### config.mk
export PLATFORM = asap7
export DESIGN_NAME = delay_scan_ctrl
export DESIGN_NICKNAME = d
export VERILOG_FILES = /design/src/rtl/delay_scan_ctrl.sv
export SDC_FILE = /design/constraint.sdc
export NUM_CORES = 1
export LEC_CHECK = 0
export ABC_AREA = 0
export BUFFER_PORTS_ARGS = -buffer_cell BUFx2_ASAP7_75t_R
export CORE_MARGIN = 0.5
export CORE_UTILIZATION = 60
export CORNER = TC
export DETAILED_ROUTE_END_ITERATION = 6
export PLACE_DENSITY_LB_ADDON = 0.15
export SETUP_SLACK_MARGIN = 2.0
export SYNTH_ARGS = -nofsm -noshare
export SYNTH_HDL_FRONTEND = slang
export SYNTH_SLANG_ARGS = --single-unit
### constraint.sdc
# times in ps, capacitances in fF
create_clock -name clk -period 1012 [get_ports clk]
set_input_delay 151.8 -clock clk [delete_from_list [all_inputs] [get_ports clk]]
set_output_delay 151.8 -clock clk [all_outputs]
set_load 1 [all_outputs]
### src/rtl/delay_scan_ctrl.sv
// Sync-edge-synchronous delay sweep sequencer: steps del_out through n_points, n_avg shots each.
// Optional macro SCAN_DEC_EN adds a dir input selecting a saturating decrementing sweep.
module delay_scan_ctrl #(
  parameter int unsigned DW = 16,
  parameter int unsigned CW = 16
) (
  input  logic          clk,
  input  logic          reset,
  input  logic          start,
  input  logic          abort,
  input  logic [DW-1:0] base_del,
  input  logic [DW-1:0] step_del,
  input  logic [CW-1:0] n_points,
  input  logic [CW-1:0] n_avg,
  input  logic          sync_in,
`ifdef SCAN_DEC_EN
  input  logic          dir,
`endif
  output logic [DW-1:0] del_out,
  output logic [CW-1:0] point_idx,
  output logic [CW-1:0] shot_cnt,
  output logic          upd,
  output logic          busy,
  output logic          done
);

  typedef enum logic [1:0] {S_IDLE, S_ARM, S_RUN, S_DONE} state_t;

  state_t        state_q, state_d;
  logic          sync_q;
  logic          sync_e;
  logic [DW-1:0] step_q, step_d;
  logic [CW-1:0] pt_lim_q, pt_lim_d;
  logic [CW-1:0] avg_lim_q, avg_lim_d;
  logic          dec_q, dec_d;
  logic [DW-1:0] del_d;
  logic [CW-1:0] point_d, shot_d;
  logic          upd_d, busy_d, done_d;
  logic [DW:0]   sum;
  logic [DW-1:0] inc_del, dec_del, next_del;
  logic          last_shot, last_point;

  assign sync_e     = sync_in & ~sync_q;
  assign last_shot  = (shot_cnt >= avg_lim_q);
  assign last_point = (point_idx >= pt_lim_q);

  // Saturating step in either direction
  assign sum      = {1'b0, del_out} + {1'b0, step_q};
  assign inc_del  = sum[DW] ? {DW{1'b1}} : sum[DW-1:0];
  assign dec_del  = (step_q > del_out) ? DW'(0) : DW'(del_out - step_q);
  assign next_del = dec_q ? dec_del : inc_del;

  always_ff @(posedge clk or posedge reset) begin
    if (reset) state_q <= S_IDLE;
    else       state_q <= state_d;
  end

  always_comb begin
    state_d = state_q;
    unique case (state_q)
      S_IDLE:  if (start) state_d = S_ARM;
      S_ARM:   if (sync_e) state_d = S_RUN;
      S_RUN:   if (sync_e && last_shot && last_point) state_d = S_DONE;
      S_DONE:  state_d = S_IDLE;
      default: state_d = S_IDLE;
    endcase
    if (abort) state_d = S_IDLE;
  end

  // Next values of registered outputs and latched scan configuration
  always_comb begin
    del_d     = del_out;
    point_d   = point_idx;
    shot_d    = shot_cnt;
    upd_d     = 1'b0;
    done_d    = 1'b0;
    step_d    = step_q;
    pt_lim_d  = pt_lim_q;
    avg_lim_d = avg_lim_q;
    dec_d     = dec_q;
    busy_d    = (state_d == S_ARM) || (state_d == S_RUN);
    if (!abort) begin
      unique case (state_q)
        S_IDLE: if (start) begin
          step_d    = step_del;
          pt_lim_d  = (n_points == CW'(0)) ? CW'(0) : CW'(n_points - CW'(1));
          avg_lim_d = (n_avg == CW'(0)) ? CW'(0) : CW'(n_avg - CW'(1));
`ifdef SCAN_DEC_EN
          dec_d     = dir;
`else
          dec_d     = 1'b0;
`endif
          del_d     = base_del;
          point_d   = CW'(0);
          shot_d    = CW'(0);
          upd_d     = 1'b1;
        end
        S_RUN: if (sync_e) begin
          if (!last_shot) begin
            shot_d = CW'(shot_cnt + CW'(1));
          end else if (!last_point) begin
            shot_d  = CW'(0);
            point_d = CW'(point_idx + CW'(1));
            del_d   = next_del;
            upd_d   = 1'b1;
          end else begin
            done_d = 1'b1;
          end
        end
        default: ;
      endcase
    end
  end

  always_ff @(posedge clk or posedge reset) begin
    if (reset) begin
      sync_q    <= 1'b0;
      step_q    <= '0;
      pt_lim_q  <= '0;
      avg_lim_q <= '0;
      dec_q     <= 1'b0;
      del_out   <= '0;
      point_idx <= '0;
      shot_cnt  <= '0;
      upd       <= 1'b0;
      busy      <= 1'b0;
      done      <= 1'b0;
    end else begin
      sync_q    <= sync_in;
      step_q    <= step_d;
      pt_lim_q  <= pt_lim_d;
      avg_lim_q <= avg_lim_d;
      dec_q     <= dec_d;
      del_out   <= del_d;
      point_idx <= point_d;
      shot_cnt  <= shot_d;
      upd       <= upd_d;
      busy      <= busy_d;
      done      <= done_d;
    end
  end

endmodule

==> results.json <==
{
  "outcome": "completed",
  "max_slew_margin_pct": 25.4,
  "cts_setup_buffers": 0,
  "p_sw_share_pct": 36.6,
  "pwr_density_cell_nw_per_um2": 3090,
  "hold_buffers": 0,
  "worst_r2r_startpoint": "state_q[1]",
  "seq_power_share_pct": 40.2,
  "crit_start": "start",
  "p_clk_share_pct": 19.4,
  "r2r-end": "del_out[12]",
  "grt-ovfl-total": 0,
  "htree_levels": 3,
  "timing.final.crit_share_pct": 60.8,
  "syn_area_per_cell_sq_um": 0.146,
  "intPower_mw": 0.224,
  "dp.cells": 963,
  "clkTransAtPathRegs_ps": 29,
  "fin_area_sq_um": 114,
  "fillers": 855,
  "path_buf_inv": 4,
  "syn_area_sq_um": 99.4,
  "cp-start-kind": "primary input",
  "synth.area.top_cells": "DFFASRHQNx1, XNOR2x2, OR3x1",
  "tightest_slew_ps": 239,
  "coreArea_sq_um": 162,
  "min_path_type": "reg2reg",
  "slowest_stage": "INVx1",
  "maxCapViolations": 0,
  "synth_top_flop_cell": "DFFASRHQNx1",
  "clk-insertion-delay-late_ps": 66,
  "synthArstFlopShare_pct": 100,
  "dp_hpwl_um": 1440,
  "die_w_um": 13.9,
  "synthToLayoutAreaGrowth_pct": 15.1,
  "cts_resized": 0,
  "holdWs_ps": 59.0,
  "final_cells": 979,
  "rsz0062_at_grt": "no",
  "crit_type": "in2reg",
  "crit_end": "del_out[13]",
  "initial_utilization_pct": 61.2,
  "ant_nets": 0,
  "min_period_ps": 615,
  "clock.fmax_mhz": 1630,
  "portBuffers": 119,
  "cts_buffer_depth": 2,
  "ys_types": 38,
  "rr_worst_depth": 9,
  "crit_top_cell": "INVx1",
  "yosys.area.top_type": "DFFASRHQNx1",
  "die_area_sq_um": 192,
  "placementRows": 47,
  "p_comb_share_pct": 40.3,
  "final_nets": 951,
  "vias": 7367,
  "tritoncts": "built",
  "path_cells": "BUFx2, INVx1, OR4x1, BUFx3, AND2x2, AO211x2, INVx1, NAND2x1, OR3x1, OA211x2",
  "drt-vias-per-instance": 7.53,
  "syn_inst": 683,
  "cp.required_ps": 1070,
  "first_global_vias": 6633,
  "path_delay_family": "buffers and inverters",
  "finalWorstSetupSlack_ps": 397,
  "cpPeakStageDelay_ps": 119,
  "diodes": 0,
  "globalplace.congestion": 0.585,
  "critical_path_arrival_ps": 673,
  "fin_util_pct": 70.5,
  "r2r_slack_ps": 406,
  "cp_max_fo": 54,
  "wl_um": 1900,
  "drt_iter0_drc": 221,
  "numCtsBuffers": 9,
  "drt_pass1_iterations": 4,
  "hold_violations": 0,
  "crit_path_end_kind": "register",
  "setup_viol": 0,
  "fin_setup_tns_ps": 0,
  "ys_seq_elements": 102,
  "clock-sinks": 102,
  "grt_start_max_net_pins": 73,
  "dpl_cell_area_sq_um": 113,
  "cts_root_buf": "BUFx4",
  "grtUsageTotal_pct": 12.3,
  "synth_top_area_share_pct": 38.9,
  "place_ws_ps": 337,
  "drive_gt1_share_pct": 40.2,
  "switchingPower_mw": 0.129,
  "leakage_nw": 81.6,
  "power_mw": 0.353,
  "ioPinCount": 120,
  "clock_skew_ps": 5.70,
  "ys_seq_area_share_pct": 38.9,
  "ir_drop_v": 0.00108,
  "die_y_um": 13.9,
  "wire_per_inst_um": 1.94,
  "path_depth": 10,
  "synth-warning-count": 1,
  "drc": 0,
  "grt_first_pass_wirelength_um": 3120,
  "drv_slew": 0
}
==> cells in the mapped netlist, drive strengths merged, types with 7 or more instances <==
library cell / number
AND2: 32
AND3: 19
AO21: 32
AO22: 17
AOI21: 7
BUF: 37
DFFASRHQN: 102
INV: 69
MAJ: 18
NAND2: 32
NOR2: 12
OA21: 34
OA211: 31
OAI21: 30
OAI22: 18
OR2: 20
OR3: 43
OR4: 16
OR5: 7
XNOR2: 44
XOR2: 23
==> kinds of logic (layout without fill, tap and decap cells) <==
family	after synthesis	in the layout	share of synthesized area, %
other cells	1	102	0.0440
flops	102	102	38.9
simple gates	190	190	17.5
fa+ha+maj	20	20	2.79
buf+inv	106	207	5.93
compound gates	197	197	24.1
xor+xnor	67	67	10.8
==> cell type report <==
type / count / area [sq um] / area share, %
Tap cell: 94 / 2.74 / 2.39
Sequential cell: 102 / 38.7 / 33.8
Timing Repair Buffer: 122 / 8.94 / 7.81
Tie cell: 102 / 4.46 / 3.90
Inverter: 69 / 3.05 / 2.66
Multi-Input combinational cell: 474 / 54.8 / 47.9
Clock buffer: 14 / 1.65 / 1.44
Clock inverter: 2 / 0.146 / 0.127
==> power groups by stage <==
stage	clock (mW)	sequential [mW]	combinational, mW
3_3_place_gp	0	0.144	0.139
6_report	0.0687	0.142	0.143
4_1_cts	0.0694	0.142	0.142
5_1_grt	0.0727	0.144	0.148
3_5_place_dp	0	0.145	0.141
2_1_floorplan	0	0.135	0.129
==> worst min-delay path by stage <==
stage                       from            to  slack, ps  cells past startpoint
detailed placement  avg_lim_q[2]  avg_lim_q[2]         60                      1
finish               pt_lim_q[2]   pt_lim_q[2]         59                      1
floorplan            pt_lim_q[9]   pt_lim_q[9]         57                      1
CTS                 avg_lim_q[2]  avg_lim_q[2]         59                      1
global route         pt_lim_q[2]   pt_lim_q[2]         60                      1
global placement    avg_lim_q[2]  avg_lim_q[2]         59                      1
==> registers in the layout, indices dropped and copies added, names as in the netlist <==
name and count:
busy 1, point_idx 16, upd 1, sync_q 1, state_q 2, pt_lim_q 16
step_q 16, avg_lim_q 16, done 1, del_out 16, shot_cnt 16
==> per-layer routing <==
metal	GRT usage, %	routed length (um)	vias up
M1	-	-	2686
M2	30.1	688	4074
M3	24.6	949	530
M4	2.12	199	77
M5	3.49	61	0
M6	0	0	0
M7	0	0	-
==> cells in the final DEF (no fill, tap or decap), types with 5 or more instances in the layout <==
cell         instances
OAI21x1             30
AO22x1              17
OR4x1               16
OAI22x1             18
OA21x2              34
OR2x2               20
MAJx2               18
OR3x1               43
NOR2x1              12
OA211x2             31
AO211x2              5
BUFx4                9
AND3x1              19
XNOR2x2             44
AND2x2              32
AOI22x1              5
DFFASRHQNx1        102
BUFx2              121
AND4x1               5
INVx1               68
TIEHIx1            102
XOR2x2              23
AOI21x1              7
NAND2x1             32
OR5x1                7
AO21x1              32
==> worst reg2reg max path, stage delays in order, from the launching register on <==
cell and delay, ps:
DFFASRHQNx1 75, INVx1 26, AND2x2 65, AND4x1 62, AO211x2 33, AO211x2 90, INVx1 119, NAND2x1 63
OR4x1 29, AND4x1 28
No activity file was read; power rests on OpenSTA's default activity.
